File: src/rtl/reg16_shift_reader_pkg.sv
// Shared types and constants for the 16-bit serial reader.
// Optional feature macro: REG16_SHIFT_READER_PARITY_EN (appends an even-parity bit).
package lc3_serial_pkg;

  localparam int WORD_W           = 16;
  localparam int FRAME_LEN_PLAIN  = 16;
  localparam int FRAME_LEN_PARITY = 17;

  typedef enum logic [1:0] {
    IDLE  = 2'd0,
    SHIFT = 2'd1,
    DONE  = 2'd2
  } state_t;

  // Even parity over a captured word: the parity bit makes the total count of ones even.
  function automatic logic even_parity(input logic [WORD_W-1:0] w);
    return ^w;
  endfunction

endpackage

File: src/rtl/reg16_bit_timer.sv
// Bit-period counter: produces a Tick on the last cycle of each serial bit.
// Counting pauses whenever Enable is low, so a stalled bit keeps its elapsed time.
module reg16_bit_timer #(
  parameter int BIT_CYCLES = 1
) (
  input  logic Clk,
  input  logic Reset,
  input  logic Clear,
  input  logic Enable,
  output logic Tick
);

  localparam logic [7:0] LAST_CNT = 8'(BIT_CYCLES - 1);

  logic [7:0] cnt;

  assign Tick = Enable && (cnt == LAST_CNT);

  // Count enabled cycles within a bit period; wrap to zero when the bit completes.
  always_ff @(posedge Clk or negedge Reset) begin
    if (!Reset) begin
      cnt <= 8'd0;
    end else if (Clear) begin
      cnt <= 8'd0;
    end else if (Enable) begin
      cnt <= Tick ? 8'd0 : cnt + 8'd1;
    end
  end

endmodule

File: src/rtl/reg16_shift_reader.sv
// Parallel-to-serial reader: captures a 16-bit word and emits it MSB first,
// holding each bit for BIT_CYCLES enabled cycles, with backpressure via SReady.
// Optional feature macro: REG16_SHIFT_READER_PARITY_EN (17th even-parity bit).
module reg16_shift_reader
  import lc3_serial_pkg::*;
#(
  parameter int BIT_CYCLES = 1
) (
  input  logic              Clk,
  input  logic              Reset,
  input  logic [WORD_W-1:0] D,
  input  logic              Load,
  input  logic              SReady,
  output logic              Ready,
  output logic              SOut,
  output logic              SValid,
  output logic              SLast,
  output logic              Done
);

`ifdef REG16_SHIFT_READER_PARITY_EN
  localparam int FRAME_LEN = FRAME_LEN_PARITY;
`else
  localparam int FRAME_LEN = FRAME_LEN_PLAIN;
`endif

  localparam logic [4:0] LAST_IDX = 5'(FRAME_LEN - 1);

  state_t                 state;
  state_t                 state_nxt;
  logic [FRAME_LEN-1:0]   shreg;
  logic [4:0]             bit_idx;
  logic                   capture;
  logic                   tick;
  logic                   advance;
  logic                   last_bit;
  logic                   timer_en;

  assign capture  = Ready && Load;
  assign timer_en = (state == SHIFT) && SReady;
  assign advance  = (state == SHIFT) && tick;
  assign last_bit = (bit_idx == LAST_IDX);
  assign SOut     = SValid & shreg[FRAME_LEN-1];

  reg16_bit_timer #(
    .BIT_CYCLES (BIT_CYCLES)
  ) u_timer (
    .Clk    (Clk),
    .Reset  (Reset),
    .Clear  (capture),
    .Enable (timer_en),
    .Tick   (tick)
  );

  // State register.
  always_ff @(posedge Clk or negedge Reset) begin
    if (!Reset) begin
      state <= IDLE;
    end else begin
      state <= state_nxt;
    end
  end

  // Next-state and output decode; DONE lasts one cycle and can accept a new Load.
  always_comb begin
    state_nxt = state;
    Ready     = 1'b0;
    SValid    = 1'b0;
    SLast     = 1'b0;
    Done      = 1'b0;
    case (state)
      IDLE: begin
        Ready = 1'b1;
        if (Load) state_nxt = SHIFT;
      end
      SHIFT: begin
        SValid = 1'b1;
        SLast  = last_bit;
        if (tick && last_bit) state_nxt = DONE;
      end
      DONE: begin
        Ready     = 1'b1;
        Done      = 1'b1;
        state_nxt = Load ? SHIFT : IDLE;
      end
      default: state_nxt = IDLE;
    endcase
  end

  // Shift register: load on capture (parity appended when enabled), shift left per completed bit.
  always_ff @(posedge Clk or negedge Reset) begin
    if (!Reset) begin
      shreg <= '0;
    end else if (capture) begin
`ifdef REG16_SHIFT_READER_PARITY_EN
      shreg <= {D, even_parity(D)};
`else
      shreg <= D;
`endif
    end else if (advance) begin
      shreg <= {shreg[FRAME_LEN-2:0], 1'b0};
    end
  end

  // Bit index within the frame, used to flag the final bit.
  always_ff @(posedge Clk or negedge Reset) begin
    if (!Reset) begin
      bit_idx <= 5'd0;
    end else if (capture) begin
      bit_idx <= 5'd0;
    end else if (advance) begin
      bit_idx <= bit_idx + 5'd1;
    end
  end

endmodule

File: config.mk
export PLATFORM = asap7
export DESIGN_NAME = reg16_shift_reader
export DESIGN_NICKNAME = d
export VERILOG_FILES = /design/src/rtl/reg16_shift_reader_pkg.sv /design/src/rtl/reg16_bit_timer.sv /design/src/rtl/reg16_shift_reader.sv
export SDC_FILE = /design/constraint.sdc
export NUM_CORES = 1
export LEC_CHECK = 0
export BUFFER_PORTS_ARGS = -buffer_cell BUFx2_ASAP7_75t_R
export CORE_MARGIN = 1.2
export CORE_UTILIZATION = 35
export CORNER = BC
export DETAILED_ROUTE_END_ITERATION = 12
export GPL_ROUTABILITY_DRIVEN = 0
export PLACE_DENSITY = 0.59
export SLEW_MARGIN = 20
export SYNTH_ARGS = -nofsm -noshare
export SYNTH_HDL_FRONTEND = slang
export SYNTH_HIERARCHICAL = 1
export SYNTH_MINIMUM_KEEP_SIZE = 0
export SYNTH_SLANG_ARGS = --single-unit
File: constraint.sdc
# times in ps, capacitances in fF
create_clock -name Clk -period 530 [get_ports Clk]
set_clock_uncertainty 10 [all_clocks]
set_input_delay 106 -clock Clk [delete_from_list [all_inputs] [get_ports Clk]]
set_output_delay 106 -clock Clk [all_outputs]
set_load 10 [all_outputs]
File: asap7_excerpts/config.mk
# Excerpt of asap7/config.mk
# The design's config.mk overrides what is set with ?=.
export DONT_USE_CELLS          = *x1p*_ASAP7* *xp*_ASAP7*
export DONT_USE_CELLS          += SDF* ICG*
export IO_PLACER_H             ?= M4
export IO_PLACER_V             ?= M5
export PLACE_DENSITY ?= 0.60
export MIN_ROUTING_LAYER       ?= M2
export MIN_CLK_ROUTING_LAYER   ?= M4
export MAX_ROUTING_LAYER       ?= M7
File: asap7_excerpts/tech.lef
# Excerpt of asap7/lef/asap7_tech_1x_201209.lef
LAYER M2
  TYPE ROUTING ;
  DIRECTION HORIZONTAL ;
  WIDTH 0.018 ;
  PITCH 0.045 0.036 ;
END M2
LAYER M3
  TYPE ROUTING ;
  DIRECTION VERTICAL ;
  PITCH 0.036 ;
  WIDTH 0.018 ;
END M3
LAYER M4
  TYPE ROUTING ;
  DIRECTION HORIZONTAL ;
  PITCH 0.048 ;
  WIDTH 0.024 ;
END M4
LAYER M5
  TYPE ROUTING ;
  DIRECTION VERTICAL ;
  PITCH 0.048 ;
  WIDTH 0.024 ;
END M5
LAYER M6
  TYPE ROUTING ;
  DIRECTION HORIZONTAL ;
  PITCH 0.064 ;
  WIDTH 0.032 ;
END M6
LAYER M7
  TYPE ROUTING ;
  DIRECTION VERTICAL ;
  PITCH 0.064 ;
  WIDTH 0.032 ;
  TYPE ROUTING ;
  DIRECTION VERTICAL ;
END M7
# Excerpt of asap7/lef/asap7sc7p5t_28_R_1x_220121a.lef
SITE asap7sc7p5t
  CLASS CORE ;
  SIZE 0.054 BY 0.270 ;
END asap7sc7p5t
File: asap7_excerpts/setRC.tcl
# Excerpt of asap7/setRC.tcl
# kohm/um and fF/um, for estimates until the routed wires are extracted.
set_layer_rc -layer M2 -resistance 4.62311E-02 -capacitance 1.84542E-01
set_layer_rc -layer M3 -resistance 3.63251E-02 -capacitance 1.53955E-01
set_layer_rc -layer M4 -resistance 2.03083E-02 -capacitance 1.89434E-01
set_layer_rc -layer M5 -resistance 1.93005E-02 -capacitance 1.71593E-01
set_layer_rc -layer M6 -resistance 1.18619E-02 -capacitance 1.76146E-01
set_layer_rc -layer M7 -resistance 1.25311E-02 -capacitance 1.47030E-01
set_wire_rc -signal -resistance 3.23151E-02 -capacitance 1.73323E-01
set_wire_rc -clock -resistance 5.13971E-02 -capacitance 1.44549E-01
File: asap7_excerpts/cells.lib
/* Excerpt of the cell library that the flow read, with its values unchanged. It holds, for a
   selection of cell families, the type with the most instances after synthesis (run 1). It also
   covers part of the worst setup path after synthesis (run 1). Delay tables are given for some arcs
   of that path, cut to the rows and columns near its slews and loads. Of an arc's conditions, only
   those that set its delay on the path are kept. All files have the units and conditions of the
   first. Other cells, attributes and tables are omitted. */
/* asap7/lib/NLDM/asap7sc7p5t_AO_RVT_FF_nldm_211120.lib.gz */
library (asap7sc7p5t_AO_RVT_FF_nldm_211120) {
  delay_model : table_lookup;
  capacitive_load_unit (1,ff);
  leakage_power_unit : "1pW";
  time_unit : "1ps";
  voltage_unit : "1V";
  nom_temperature : 0;
  nom_voltage : 0.77;
  operating_conditions (PVT_0P77V_0C) {
    process : 1;
    temperature : 0;
    voltage : 0.77;
  }
  cell (AO32x1_ASAP7_75t_R) {
    area : 0.11664;
    leakage_power () {
      value : 81.0493;
    }
    pin (Y) {
      direction : output;
      function : "(A1 * A2 * A3) + (B1 * B2)";
    }
    pin (A1) {
      direction : input;
      capacitance : 0.555933;
      rise_capacitance : 0.551033;
      fall_capacitance : 0.555933;
    }
    pin (A2) {
      direction : input;
      capacitance : 0.469737;
      rise_capacitance : 0.469737;
      fall_capacitance : 0.466388;
    }
    pin (A3) {
      direction : input;
      capacitance : 0.517448;
      rise_capacitance : 0.517448;
      fall_capacitance : 0.513832;
    }
    pin (B1) {
      direction : input;
      capacitance : 0.485909;
      rise_capacitance : 0.485159;
      fall_capacitance : 0.485909;
    }
    pin (B2) {
      direction : input;
      capacitance : 0.443089;
      rise_capacitance : 0.443089;
      fall_capacitance : 0.437955;
    }
  }
}
/* asap7/lib/NLDM/asap7sc7p5t_INVBUF_RVT_FF_nldm_220122.lib.gz */
library (asap7sc7p5t_INVBUF_RVT_FF_nldm_211120) {
  lu_table_template (delay_template_7x7_x1) {
    variable_1 : input_net_transition;
    variable_2 : total_output_net_capacitance;
  }
  cell (INVx1_ASAP7_75t_R) {
    area : 0.04374;
    leakage_power () {
      value : 32.6162;
    }
    pin (Y) {
      direction : output;
      function : "!A";
      timing () {
        related_pin : "A";
        timing_sense : negative_unate;
        timing_type : combinational;
        cell_fall (delay_template_7x7_x1) {
          index_1 ("5, 10, 20");
          index_2 ("2.88, 5.76");
          values ( \
            "9.72935, 16.3992", \
            "11.3697, 17.9746", \
            "14.3589, 21.2492" \
          );
        }
      }
    }
    pin (A) {
      direction : input;
      capacitance : 0.683716;
      rise_capacitance : 0.683678;
      fall_capacitance : 0.683716;
    }
  }
}
/* asap7/lib/NLDM/asap7sc7p5t_OA_RVT_FF_nldm_211120.lib.gz */
library (asap7sc7p5t_OA_RVT_FF_nldm_211120) {
  lu_table_template (delay_template_7x7_x1) {
    variable_1 : input_net_transition;
    variable_2 : total_output_net_capacitance;
  }
  cell (OA211x2_ASAP7_75t_R) {
    area : 0.11664;
    pin (Y) {
      direction : output;
      function : "(A1 * B * C) + (A2 * B * C)";
      timing () {
        related_pin : "B";
        timing_sense : positive_unate;
        timing_type : combinational;
        when : "(A1 * !A2 * C)";
        cell_rise (delay_template_7x7_x1) {
          index_1 ("10, 20, 40");
          index_2 ("1.44, 2.88");
          values ( \
            "21.0047, 23.8775", \
            "23.1398, 26.0131", \
            "26.4805, 29.3783" \
          );
        }
      }
    }
    pin (A1) {
      direction : input;
      capacitance : 0.541166;
      rise_capacitance : 0.536639;
      fall_capacitance : 0.541166;
    }
    pin (A2) {
      direction : input;
      capacitance : 0.570419;
      rise_capacitance : 0.570067;
      fall_capacitance : 0.570419;
    }
    pin (B) {
      direction : input;
      capacitance : 0.437017;
      rise_capacitance : 0.437017;
      fall_capacitance : 0.430291;
    }
    pin (C) {
      direction : input;
      capacitance : 0.447261;
      rise_capacitance : 0.447261;
      fall_capacitance : 0.439142;
    }
  }
}
/* asap7/lib/NLDM/asap7sc7p5t_SIMPLE_RVT_FF_nldm_211120.lib.gz */
library (asap7sc7p5t_SIMPLE_RVT_FF_nldm_250407) {
  lu_table_template (delay_template_7x7) {
    variable_1 : input_net_transition;
    variable_2 : total_output_net_capacitance;
  }
  cell (AND3x1_ASAP7_75t_R) {
    area : 0.08748;
    cell_leakage_power : 64.4823;
    leakage_power () {
      value : 64.4823;
    }
    pin (Y) {
      direction : output;
      function : "(A * B * C)";
      timing () {
        related_pin : "C";
        timing_sense : positive_unate;
        timing_type : combinational;
        cell_rise (delay_template_7x7) {
          index_1 ("5, 10, 20");
          index_2 ("1.44, 2.88, 5.76");
          values ( \
            "19.7394, 24.1915, 32.1907", \
            "20.4043, 24.8589, 32.8505", \
            "21.6116, 26.0782, 34.0846" \
          );
        }
      }
    }
    pin (A) {
      direction : input;
      capacitance : 0.653322;
      rise_capacitance : 0.652422;
      fall_capacitance : 0.653322;
    }
    pin (B) {
      direction : input;
      capacitance : 0.612447;
      rise_capacitance : 0.612447;
      fall_capacitance : 0.601276;
    }
    pin (C) {
      direction : input;
      capacitance : 0.645417;
      rise_capacitance : 0.645417;
      fall_capacitance : 0.633478;
    }
  }
  cell (NAND2x1_ASAP7_75t_R) {
    area : 0.08748;
    pin (Y) {
      direction : output;
      function : "(!A) + (!B)";
      timing () {
        related_pin : "B";
        timing_sense : negative_unate;
        timing_type : combinational;
        cell_rise (delay_template_7x7) {
          index_1 ("5, 10, 20");
          index_2 ("0.72, 1.44");
          values ( \
            "6.22961, 8.31209", \
            "7.80387, 9.91639", \
            "10.0462, 12.84" \
          );
        }
      }
    }
    pin (A) {
      direction : input;
      capacitance : 1.07898;
      rise_capacitance : 1.07898;
      fall_capacitance : 1.04531;
    }
    pin (B) {
      direction : input;
      capacitance : 1.08055;
      rise_capacitance : 1.07894;
      fall_capacitance : 1.08055;
    }
  }
  cell (OR3x1_ASAP7_75t_R) {
    area : 0.08748;
    cell_leakage_power : 72.8067;
    leakage_power () {
      value : 72.8067;
    }
    pin (Y) {
      direction : output;
      function : "(A) + (B) + (C)";
    }
    pin (A) {
      direction : input;
      capacitance : 0.653695;
      rise_capacitance : 0.653695;
      fall_capacitance : 0.652467;
    }
    pin (B) {
      direction : input;
      capacitance : 0.613187;
      rise_capacitance : 0.60146;
      fall_capacitance : 0.613187;
    }
    pin (C) {
      direction : input;
      capacitance : 0.646268;
      rise_capacitance : 0.633163;
      fall_capacitance : 0.646268;
    }
  }
  cell (OR5x1_ASAP7_75t_R) {
    area : 0.11664;
    pin (Y) {
      direction : output;
      function : "(A) + (B) + (C) + (D) + (E)";
      timing () {
        related_pin : "E";
        timing_sense : positive_unate;
        timing_type : combinational;
        cell_fall (delay_template_7x7) {
          index_1 ("10, 20");
          index_2 ("1.44, 2.88");
          values ( \
            "35.5111, 40.6736", \
            "36.968, 42.1233" \
          );
        }
      }
    }
    pin (A) {
      direction : input;
      capacitance : 0.56734;
      rise_capacitance : 0.56734;
      fall_capacitance : 0.565436;
    }
    pin (B) {
      direction : input;
      capacitance : 0.522478;
      rise_capacitance : 0.511084;
      fall_capacitance : 0.522478;
    }
    pin (C) {
      direction : input;
      capacitance : 0.520474;
      rise_capacitance : 0.508527;
      fall_capacitance : 0.520474;
    }
    pin (D) {
      direction : input;
      capacitance : 0.52088;
      rise_capacitance : 0.508005;
      fall_capacitance : 0.52088;
    }
    pin (E) {
      direction : input;
      capacitance : 0.561649;
      rise_capacitance : 0.547954;
      fall_capacitance : 0.561649;
    }
  }
}
/* asap7/lib/NLDM/asap7sc7p5t_SEQ_RVT_FF_nldm_220123.lib */
library (asap7sc7p5t_SEQ_RVT_FF_nldm_220123) {
  cell (DFFASRHQNx1_ASAP7_75t_R) {
    area : 0.37908;
    leakage_power () {
      value : 190.671;
    }
    pin (QN) {
      direction : output;
      function : "IQN";
    }
    pin (CLK) {
      direction : input;
      capacitance : 0.503152;
      rise_capacitance : 0.503152;
      fall_capacitance : 0.502958;
    }
    pin (D) {
      direction : input;
      capacitance : 0.623429;
      rise_capacitance : 0.623429;
      fall_capacitance : 0.620511;
    }
    pin (RESETN) {
      direction : input;
      capacitance : 0.802909;
      rise_capacitance : 0.802909;
      fall_capacitance : 0.800303;
    }
    pin (SETN) {
      direction : input;
      capacitance : 1.16446;
      rise_capacitance : 1.16211;
      fall_capacitance : 1.16446;
    }
    ff (IQN,IQNN) {
      clear : "!SETN";
      clocked_on : "CLK";
      next_state : "!D";
      preset : "!RESETN";
    }
  }
}
; ---- Cells and area after synthesis (run 1), for the excerpt's cell types
[synth_cells_by_type]
columns = lib_cell, n, total_area_um2
row1 = DFFASRHQNx1, 31, 11.751
row2 = INVx1, 24, 1.050
row3 = AO32x1, 15, 1.750
row4 = AND3x1, 10, 0.875
row5 = OR3x1, 6, 0.525
row6 = NAND2x1, 5, 0.437
row7 = OA211x2, 2, 0.233
row8 = OR5x1, 2, 0.233
row9 = other types (21), 55, 5.715
row10 = total, 150, 22.570

; ---- Cell delays on the worst setup path before layout (run 1)
; Ideal clock, no wire load.
[synth_launch]
path_type = input to register
input_arrival_ps = 106.0
[synth_path_arcs]
columns = lib_cell, arc, edges, input_slew_ps, fanout, load_cap_fF, arc_delay_ps
row1 = AND3x1, C to Y, rise to rise, 0.0, 4, 3.05, 24.0
row2 = AND4x2, D to Y, rise to rise, 22.8, 1, 0.65, 26.4
row3 = AND3x1, C to Y, rise to rise, 9.7, 3, 1.95, 21.9
row4 = INVx1, A to Y, rise to fall, 16.7, 4, 2.98, 13.6
row5 = OR5x1, E to Y, fall to fall, 17.9, 2, 1.68, 37.5
row6 = NAND2x1, B to Y, fall to rise, 16.8, 1, 0.44, 8.3
row7 = OA211x2, B to Y, rise to rise, 11.4, 1, 0.62, 19.7
[synth_capture]
arrival_time_ps = 257.4
required_time_ps = 505.2
path_slack_ps = 247.8

==> results of run 1 <==
==> flip-flops by register name, indices dropped and copies added (netlist names) <==
name and cells:
u_timer/cnt 8, bit_idx 5, state 2, shreg 16
==> area by class of cell <==
cell class                 instances  area, µm²
sequential                        31       11.8
multi-input combinational         86       9.03
clock buffer                       7      0.773
inverter                          25       1.11
fill                             343       34.7
tap                               58       1.69
timing repair buffer              24       1.75
tie                               31       1.36
==> how the worst max path moves through the flow <==
stage                          from                     end  slack (ps)
5_1_grt        state[0]$_DFFE_PN0P_                   SLast         183
2_1_floorplan                SReady  bit_idx[2]$_DFFE_PN0P_         248
3_5_place_dp   state[0]$_DFFE_PN0P_  bit_idx[0]$_DFFE_PN0P_         207
3_3_place_gp   state[0]$_DFFE_PN0P_  bit_idx[0]$_DFFE_PN0P_         212
6_report       state[0]$_DFFE_PN0P_                   SLast         195
4_1_cts        state[0]$_DFFE_PN0P_                   SLast         195
==> worst max-delay path: stages, from the launching register on <==
cell	delay, ps
DFFASRHQNx1	88
INVx1	26
AND2x2	25
AND2x2	15
BUFx2	24
==> power by group <==
part           switching [W]  internal, W
Sequential         0.0000239     0.000124
Clock              0.0000293    0.0000338
Combinational      0.0000507    0.0000568
Total               0.000104     0.000214
==> kinds of logic (layout without fill, tap and decap cells) <==
family / Yosys count / after routing
xor+xnor: 4 / 4
compound gates: 41 / 41
flops: 31 / 31
other cells: 2 / 31
buf+inv: 31 / 56
simple gates: 41 / 41
==> metal layers <==
layer	global-route usage (%)	vias up	wire length [µm]
M6	0	0	0
M1	-	599	-
M2	11.6	892	183
M7	0	-	0
M5	2.29	0	25
M3	8.59	65	183
M4	1.73	21	24
==> layout by cell type (no fill, tap or decap) <==
cell type,n
OA31x2,1
AND4x1,1
DFFASRHQNx1,31
BUFx12,1
OR4x1,3
AO32x1,15
OR2x2,1
OA211x2,2
AO21x1,7
OR5x1,2
OAI21x1,5
INVx2,1
NOR2x1,2
OR3x2,1
AO21x2,10
XOR2x2,3
OR3x1,6
NAND2x2,1
INVx1,24
XNOR2x2,1
AND4x2,1
AND2x4,1
AND3x1,10
TIEHIx1,31
OA21x2,1
BUFx8,1
NAND2x1,5
BUFx2,29
AND2x2,7
==> metrics by stage <==
step | hold WS [ps] | area (µm²) | power (W) | setup WS [ps] | instances
final | 38.2 | 27.5 | 0.000318 | 195 | 262
after global routing | 39.8 | 27.5 | 0.000330 | 183 | 262
after CTS | 38.0 | 27.5 | 0.000320 | 195 | 262
after detailed placement | 37.4 | 26.7 | 0.000258 | 207 | 255
after global placement | 37.6 | 26.7 | 0.000257 | 212 | 255
after floorplan | 35.9 | 23.8 | 0.000245 | 248 | 179
==> results.md, run 1 <==
* H-Tree Level Count at 2
* Average routed wire per standard cell at 1.59 µm
* Inserted Clock Buffers at 5
* P per Cell Area at between 10000 and 15000 nW/µm²
* Die height at around 10 µm
* Yosys top cell by area: DFFASRHQNx1
* Worst setup SP type: flip-flop
* Setup violators final at 0
* I/O pin count at 25
* Final period utilization at 63.1%
* Syn_area_per_cell at 0.150 µm²
* Hold endpoint: shreg[14]$_DFFE_PN0P_
* Largest family of logic cells by synthesized area: compound AO/OA/AOI/OAI gates
* FMAX at 2.99 GHz
* Max Transition Viols Final at 0
* Die W at 10.4 µm
* Crit-path max FO at 21
* Synthesized cell area at 22.6 µm²
* Vias per cell at 6.02
* Worst hold path class: reg2reg
* Synthesized netlist cell count at 150
* Hold Startpoint: shreg[14]$_DFFE_PN0P_
* Syn-to-layout area delta at 21.6%
* Top-area cell type share of the netlist area at about 52%
* Diode count at 0
* Top-count cell post-synth: DFFASRHQNx1
* Share of cells above drive strength 1 at 30.4%
* RSZ-0062 raised after global routing: false
* Die ar. at ~110 µm²
* Synth unique cells at 29
* Fin util at 44.2%
* Cell Rows at 29
* Overall routing resource usage at 4.91%
* Status: finished clean
* Setup bufs post-CTS at 0
* CP endpoint kind: output pin
* Hold Vio Cnt, Final at 0
* Yosys warns at 33
* Via count at 1577
* XOR/XNOR Fraction of Synth Area at 2.84%
* FF-to-FF setup slack at 203 ps
* CP Class: reg2out
* Post-synthesis sequential area ratio at 52.1%
* #FFs+latches synth at 31
* CTS resizes at 0
* Area contributors post-synth: DFFASRHQNx1 (52%), AO32x1 (7.8%), INVx1 (4.7%)
* Vias in the first global route at 1463
* Initial Utilization at 36.3%
* Worst-Skew Late Latency at between 30 and 40 ps
* Max-cap violations at 0
* Ys async rst share at 100%
* Drt pass-1 iters at 3
* Slew HR at approximately 64%
* First-pass GRT wire length at 687 µm
* Req. time, crit path at around 410 ps
* Peak supply drop at 2110 µV
* Largest net degree at the start of global routing at 32
* Fraction of the mapped netlist area in compound gates at 20.0%
* Post-DRT Antenna Nets at 0
* Detailed Route Iter0 Violations at 18
* Synthesized-area fraction occupied by adder cells at 0%
* Worst reg-to-reg path cell count at 7
* # nets final at 224
* Hpwl dp at 298 µm
* CTS tree: built
* Remaining Overflow, GRT at 0
* Clock root buffer: BUFx2
* Clock sink total at 31
* Top cells by count, synth: DFFASRHQNx1 (31), INVx1 (24), AO32x1 (15)
* RR Startpoint: state[0]$_DFFE_PN0P_
* Crit path DAT at between 200 and 250 ps
* Core Box Area at 62.2 µm²
* Deepest clock path buffer count at 2
* Tmin final at 335 ps
* Worst-path clk slew at around 22 ps
* # hold bufs at CTS at 0
* Remaining DRCs at 0
* Buffers on Ports at 24
* Slew @ Worst Pin at 116 ps
* Static Leak at around 12 nW
* Main synth FF type: DFFASRHQNx1
* Fin Setup TNS at 0 ps
* R2r endpoint: shreg[15]$_DFFE_PN0P_
* Hold Crit Depth at 2
* Total wire length at ~420 µm
* Simple-Gate Fraction of Synth Area at 17.1%
Note: power is estimated with default switching activity, not from simulation.
==> run 2, diff against run 1 <==
--- a/config.mk
+++ b/config.mk
@@ -11,7 +11,7 @@
 export CORNER = BC
 export DETAILED_ROUTE_END_ITERATION = 12
 export GPL_ROUTABILITY_DRIVEN = 0
-export PLACE_DENSITY = 0.59
+export PLACE_DENSITY = 0.61
 export SLEW_MARGIN = 20
 export SYNTH_ARGS = -nofsm -noshare
 export SYNTH_HDL_FRONTEND = slang
==> constraint.sdc (replaced) <==
# times in ps, capacitances in fF
create_clock -name Clk -period 300 [get_ports Clk]
set_clock_uncertainty 10 [all_clocks]
set_input_delay 60 -clock Clk [delete_from_list [all_inputs] [get_ports Clk]]
set_output_delay 60 -clock Clk [all_outputs]
set_load 10 [all_outputs]
==> run 2 against run 1 <==
  * Final area down 0.58%
  * Global-route usage fell by 0.11 points
  * First-iteration DRC count increased by 140%
  * Utilization is 0.26 points lower
  * Sequential power rose by 75%
  * Sequential cell count stayed put
  * Worst hold slack got worse by 13 ps
  * Die area unchanged
  * Clock-buffer cell count down 1
==> results.md, run 2 (synthesis gave the netlist of run 1 again) <==
* First-pass GRT wire length at about 670 µm
* Hold Startpoint: D[0]
* Detailed Route Iter0 Violations at 44
* CP Class: reg2out
* Crit path cell chain: OR3x1 > OR2x2 > NOR2x1 > AND2x2 > BUFx2
* Worst-path clk slew at 20 ps
* Static Leak at 12.1 nW
* Die ar. at roughly 110 µm²
* Worst hold path class: in2reg
* FMAX at 3.68 GHz
* Drt pass-1 iters at 5
* Vias in the first global route at 1478
* Max-cap violations at 0
* Slew HR at 68.1%
* Share of cells above drive strength 1 at 30.7%
* Placed cell count at 257
* CP endpoint kind: output pin
* H-Tree Level Count at 2
* Buffers on Ports at 24
* # hold bufs at CTS at 0
* P per Cell Area at approximately 19000 nW/µm²
* Status: finished clean
* Crit-path max FO at 5
* Diode count at 0
* Hold Vio Cnt, Final at 0
* Clock sink total at 31
* Largest registers: shreg x16, u_timer/cnt x8, bit_idx x5
* I/O pin count at 25
* Worst setup SP type: flip-flop
* Inserted Clock Buffers at 5
* Setup violators final at 0
* Die height at 10.4 µm
* Slowest-stage cell, CP: DFFASRHQNx1
* Via count at 1591
* # nets final at roughly 230
* Core Box Area at 62.2 µm²
* Worst-Skew Late Latency at around 36 ps
* Crit path max-delay family: simple AND/OR/NAND/NOR gates
* RR Startpoint: state[0]$_DFFE_PN0P_
* Remaining DRCs at 0
* Largest net degree at the start of global routing at 32
* Clock root buffer: BUFx2
* Deepest clock path buffer count at 2
* Max Transition Viols Final at 0
* Max incr delay on CP at 55 ps
* Remaining Overflow, GRT at 0
* Overall routing resource usage at 4.81%
* Cell Rows at 29
* Biggest register: shreg
* Initial Utilization at between 30 and 40%
* Critical Path Start: bit_idx[0]$_DFFE_PN0P_
* Syn-to-layout area delta at 20.9%
* Average routed wire per standard cell at ~1.6 µm
* RSZ-0062 raised after global routing: false
* Post-DRT Antenna Nets at 0
* Slew @ Worst Pin at just over 100 ps
* Peak supply drop at 2320 µV
* Hold slack at 25.1 ps
* Vias per cell at 6.05
* Tmin final at 272 ps
* Non-Filler Instances at 263
* CTS resizes at 0
* Req. time, crit path at 230 ps
* Max reg flops at 16
* Final period utilization at 90.5%
* Most frequent cells in the layout: DFFASRHQNx1 (31), TIEHIx1 (31), BUFx2 (30)
* Total wire length at 415 µm
* Fin Setup TNS at 0 ps
* CTS tree: built
* Setup ws final at 28.4 ps
* Die W at about 10 µm
* Buffer and inverter count on the worst path at 1
* Hpwl dp at roughly 290 µm
* Pre-CTS WS at 45.2 ps
* Setup bufs post-CTS at 0
* Crit path DAT at 202 ps
[run 2: final timing paths]
path,endpoint,slack [ps],cells past startpoint
min in group asynchronous,shreg[4]$_DFFE_PN0P_,26,1
min,shreg[0]$_DFFE_PN0P_,25,2
max,SLast,28,5
min reg2reg,shreg[1]$_DFFE_PN0P_,38,2
max reg2reg,bit_idx[2]$_DFFE_PN0P_,53,8
max in group asynchronous,u_timer/cnt[4]$_DFFE_PN0P_,230,1
[run 2: stage by stage]
stage / cell area (µm²) / total power [W] / utilization (%)
after global routing: 27.3 / 0.000547 / 43.9
after floorplan: 23.8 / 0.000432 / -
after detailed placement: 26.9 / 0.000457 / 43.2
final: 27.3 / 0.000528 / 43.9
after CTS: 27.3 / 0.000530 / 43.9
after global placement: 26.9 / 0.000456 / 43.2
[run 2: cell type report]
cell class | count | area [µm²]
sequential | 31 | 11.8
tie | 31 | 1.36
clock buffer | 6 | 0.437
tap | 58 | 1.69
multi-input combinational | 86 | 9.03
fill | 349 | 34.9
timing repair buffer | 26 | 1.92
inverter | 25 | 1.11
[run 2: where the power goes]
| part | leakage, nW | switching, W | internal (W) |
|---|---|---|---|
| Sequential | 3.43 | 0.0000404 | 0.000219 |
| Combinational | 8.42 | 0.0000928 | 0.000102 |
| Clock | 0.261 | 0.0000475 | 0.0000268 |
[run 2: metal layers]
metal  up-vias  part of all wire [%]  track usage, %  wire, µm
M3          65                    47            9.04       194
M5           0                   6.3            2.59        26
M6           0                     0               0         0
M1         602                     -               -         -
M4          23                   5.5            1.36        23
M2         901                    41            10.6       171
M7           -                     0               0         0
==> run 3, diff against run 2 <==
--- a/config.mk
+++ b/config.mk
@@ -15,6 +15,4 @@
 export SLEW_MARGIN = 20
 export SYNTH_ARGS = -nofsm -noshare
 export SYNTH_HDL_FRONTEND = slang
-export SYNTH_HIERARCHICAL = 1
-export SYNTH_MINIMUM_KEEP_SIZE = 0
 export SYNTH_SLANG_ARGS = --single-unit
==> run 3 against run 2 <==
  * Utilization increased by 0.32 points
  * Clock-buffer cell count unchanged
  * Global-route usage increased by 0.45 points
  * Routed wire length increased by 12%
  * Largest power group unchanged
==> results.md, run 3 <==
* Hpwl dp at 327 µm
* Post-DRT Antenna Nets at 0
* CTS tree: built
* Synth unique cells at 27
* Hold slack at roughly 22 ps
* Setup violators final at 0
* Status: finished clean
* Inserted Clock Buffers at 5
* Most frequent cells in the layout: DFFASRHQNx1 (31), TIEHIx1 (31), BUFx2 (30)
* Worst setup SP type: flip-flop
* Syn-to-layout area delta at 18.8%
* Slew @ Worst Pin at 99.5 ps
* Die W at roughly 11 µm
* Post-synthesis sequential area ratio at 49.4%
* Hold Startpoint: D[0]
* # hold bufs at CTS at 0
* Share of cells above drive strength 1 at around a quarter
* Biggest register: shreg
* Top cells by count, synth: DFFASRHQNx1 (31), INVx1 (29), AO21x1 (21)
* RSZ-0062 raised after global routing: false
* FMAX at 3.88 GHz
* Total wire length at 466 µm
* Tmin final at between 200 and 300 ps
* Die ar. at about 110 µm²
* Die height at 10.6 µm
* Clock root buffer: BUFx2
* Largest net degree at the start of global routing at 32
* Max Transition Viols Final at 0
* Setup ws final at roughly 42 ps
* Fin Setup TNS at 0 ps
* Buffers on Ports at 24
* H-Tree Level Count at 2
* P per Cell Area at 13400 nW/µm²
* Crit path DAT at 188 ps
* Pwr Total at 0.000380 W
* Hold endpoint: shreg[0]$_DFFE_PN0P_
* Non-Filler Instances at 277
* #FFs+latches synth at 31
* Initial Utilization at 37.2%
* Synthesized cell area at about 24 µm²
* Clock sink total at 31
* Worst hold path class: in2reg
* Max reg flops at 16
* Ys async rst share at 100%
* Top-area cell type share of the netlist area at 49.4%
* Detailed Route Iter0 Violations at 70
* Static Leak at about 13 nW
* Average routed wire per standard cell at 1.68 µm
* CTS resizes at 0
* Hold Vio Cnt, Final at 0
* Worst-path clk slew at between 20 and 25 ps
* R2r endpoint: shreg[10]$_DFFE_PN0P_
* Overall routing resource usage at 5.26%
* First-pass GRT wire length at 755 µm
* FF-to-FF setup slack at 75 ps
* Worst reg-to-reg path cell count at 4
* Core Box Area at 63.8 µm²
* Main synth FF type: DFFASRHQNx1
* Final period utilization at 86.0%
* Max-cap violations at 0
* Pre-CTS WS at 79.2 ps
* Peak supply drop at about 3000 µV
* Vias per cell at 6.23
* # nets final at 239
* Yosys top cell by area: DFFASRHQNx1
* I/O pin count at 25
* Via count at around 1.7k
* Yosys warns at 1
* Top-count cell post-synth: DFFASRHQNx1
* Worst-Skew Late Latency at ~37 ps
* CP Class: reg2out
* Hold Crit Depth at 3
* Synthesized netlist cell count at 165
* Setup bufs post-CTS at 0
* Slew HR at slightly below 70%
* Area contributors post-synth: DFFASRHQNx1 (49%), AO21x1 (7.7%), AO32x1 (7.4%)
* Deepest clock path buffer count at 2
* Crit-path max FO at 5
* CP endpoint kind: output pin
* Largest registers: shreg x16, u_timer.cnt x8, bit_idx x5
* Placed cell count at 270
* Syn_area_per_cell at 0.144 µm²
* Cell Rows at 29
* Diode count at 0
* Vias in the first global route at around 1.6k
* Drt pass-1 iters at 4
* RR Startpoint: u_timer.cnt[3]$_DFFE_PN0P_
* Remaining Overflow, GRT at 0
* Req. time, crit path at 230 ps
* Remaining DRCs at 0
## run 3: cell types whose count changed after synthesis, sizes merged, moves of 3 or more
cell and change:
NOR2 +5, AND5 +4, INV +4, AO21 +5, OA21 +3
## run 3: cells by family (layout without fill, tap and decap cells)
| group | Yosys count | count (layout) | share of synthesized area, % |
|---|---|---|---|
| compound gates | 47 | 47 | 20.2 |
| xor+xnor | 2 | 2 | 1.41 |
| buf+inv | 37 | 61 | 9.02 |
| other cells | 1 | 31 | 0.184 |
| simple gates | 47 | 47 | 19.8 |
| flops | 31 | 31 | 49.4 |
## run 3: metal layers
| layer | up-vias | track usage, % | wire length (µm) |
|---|---|---|---|
| M5 | 0 | 2.12 | 26 |
| M1 | 658 | - | - |
| M7 | - | 0 | 0 |
| M6 | 0 | 0 | 0 |
| M2 | 941 | 11.9 | 191 |
| M4 | 22 | 1.94 | 38 |
| M3 | 105 | 9.85 | 210 |
## run 3: per-stage QoR
stage	utilization, %	instance area [µm²]
after floorplan	-	25.1
after global placement	43.4	27.7
after detailed placement	43.4	27.7
after CTS	44.2	28.2
after global routing	44.2	28.2
final	44.2	28.2
## run 3: final cells by class
cell class	count	area [µm²]
Tie cell	31	1.36
Tap cell	58	1.69
Sequential cell	31	11.8
Timing Repair Buffer	25	1.84
Inverter	29	1.27
Multi-Input combinational cell	96	9.83
Clock inverter	1	0.0729
Fill cell	346	35.6
Clock buffer	6	0.437
## run 3: worst max path at each step
stage          cells past startpoint                       start  slack [ps]                     to
3_3_place_gp                       4  u_timer.cnt[3]$_DFFE_PN0P_          81  shreg[10]$_DFFE_PN0P_
6_report                           4      bit_idx[0]$_DFFE_PN0P_          42                  SLast
2_1_floorplan                      4        state[0]$_DFFE_PN0P_          21                  SLast
4_1_cts                            4      bit_idx[0]$_DFFE_PN0P_          42                  SLast
3_5_place_dp                       4  u_timer.cnt[3]$_DFFE_PN0P_          79  shreg[10]$_DFFE_PN0P_
5_1_grt                            4      bit_idx[0]$_DFFE_PN0P_          35                  SLast
## run 3: worst max-delay path, cell delays in order, from the launching register on
cell and delay (ps):
DFFASRHQNx1 58, OR3x1 32, NOR2x1 14, AND3x1 19, BUFx2 26
## run 3: power by group
group | switching [W] | leakage, nW | internal [W]
Sequential | 0.0000349 | 3.33 | 0.000150
Combinational | 0.0000512 | 9.80 | 0.0000620
Clock | 0.0000530 | 0.310 | 0.0000285
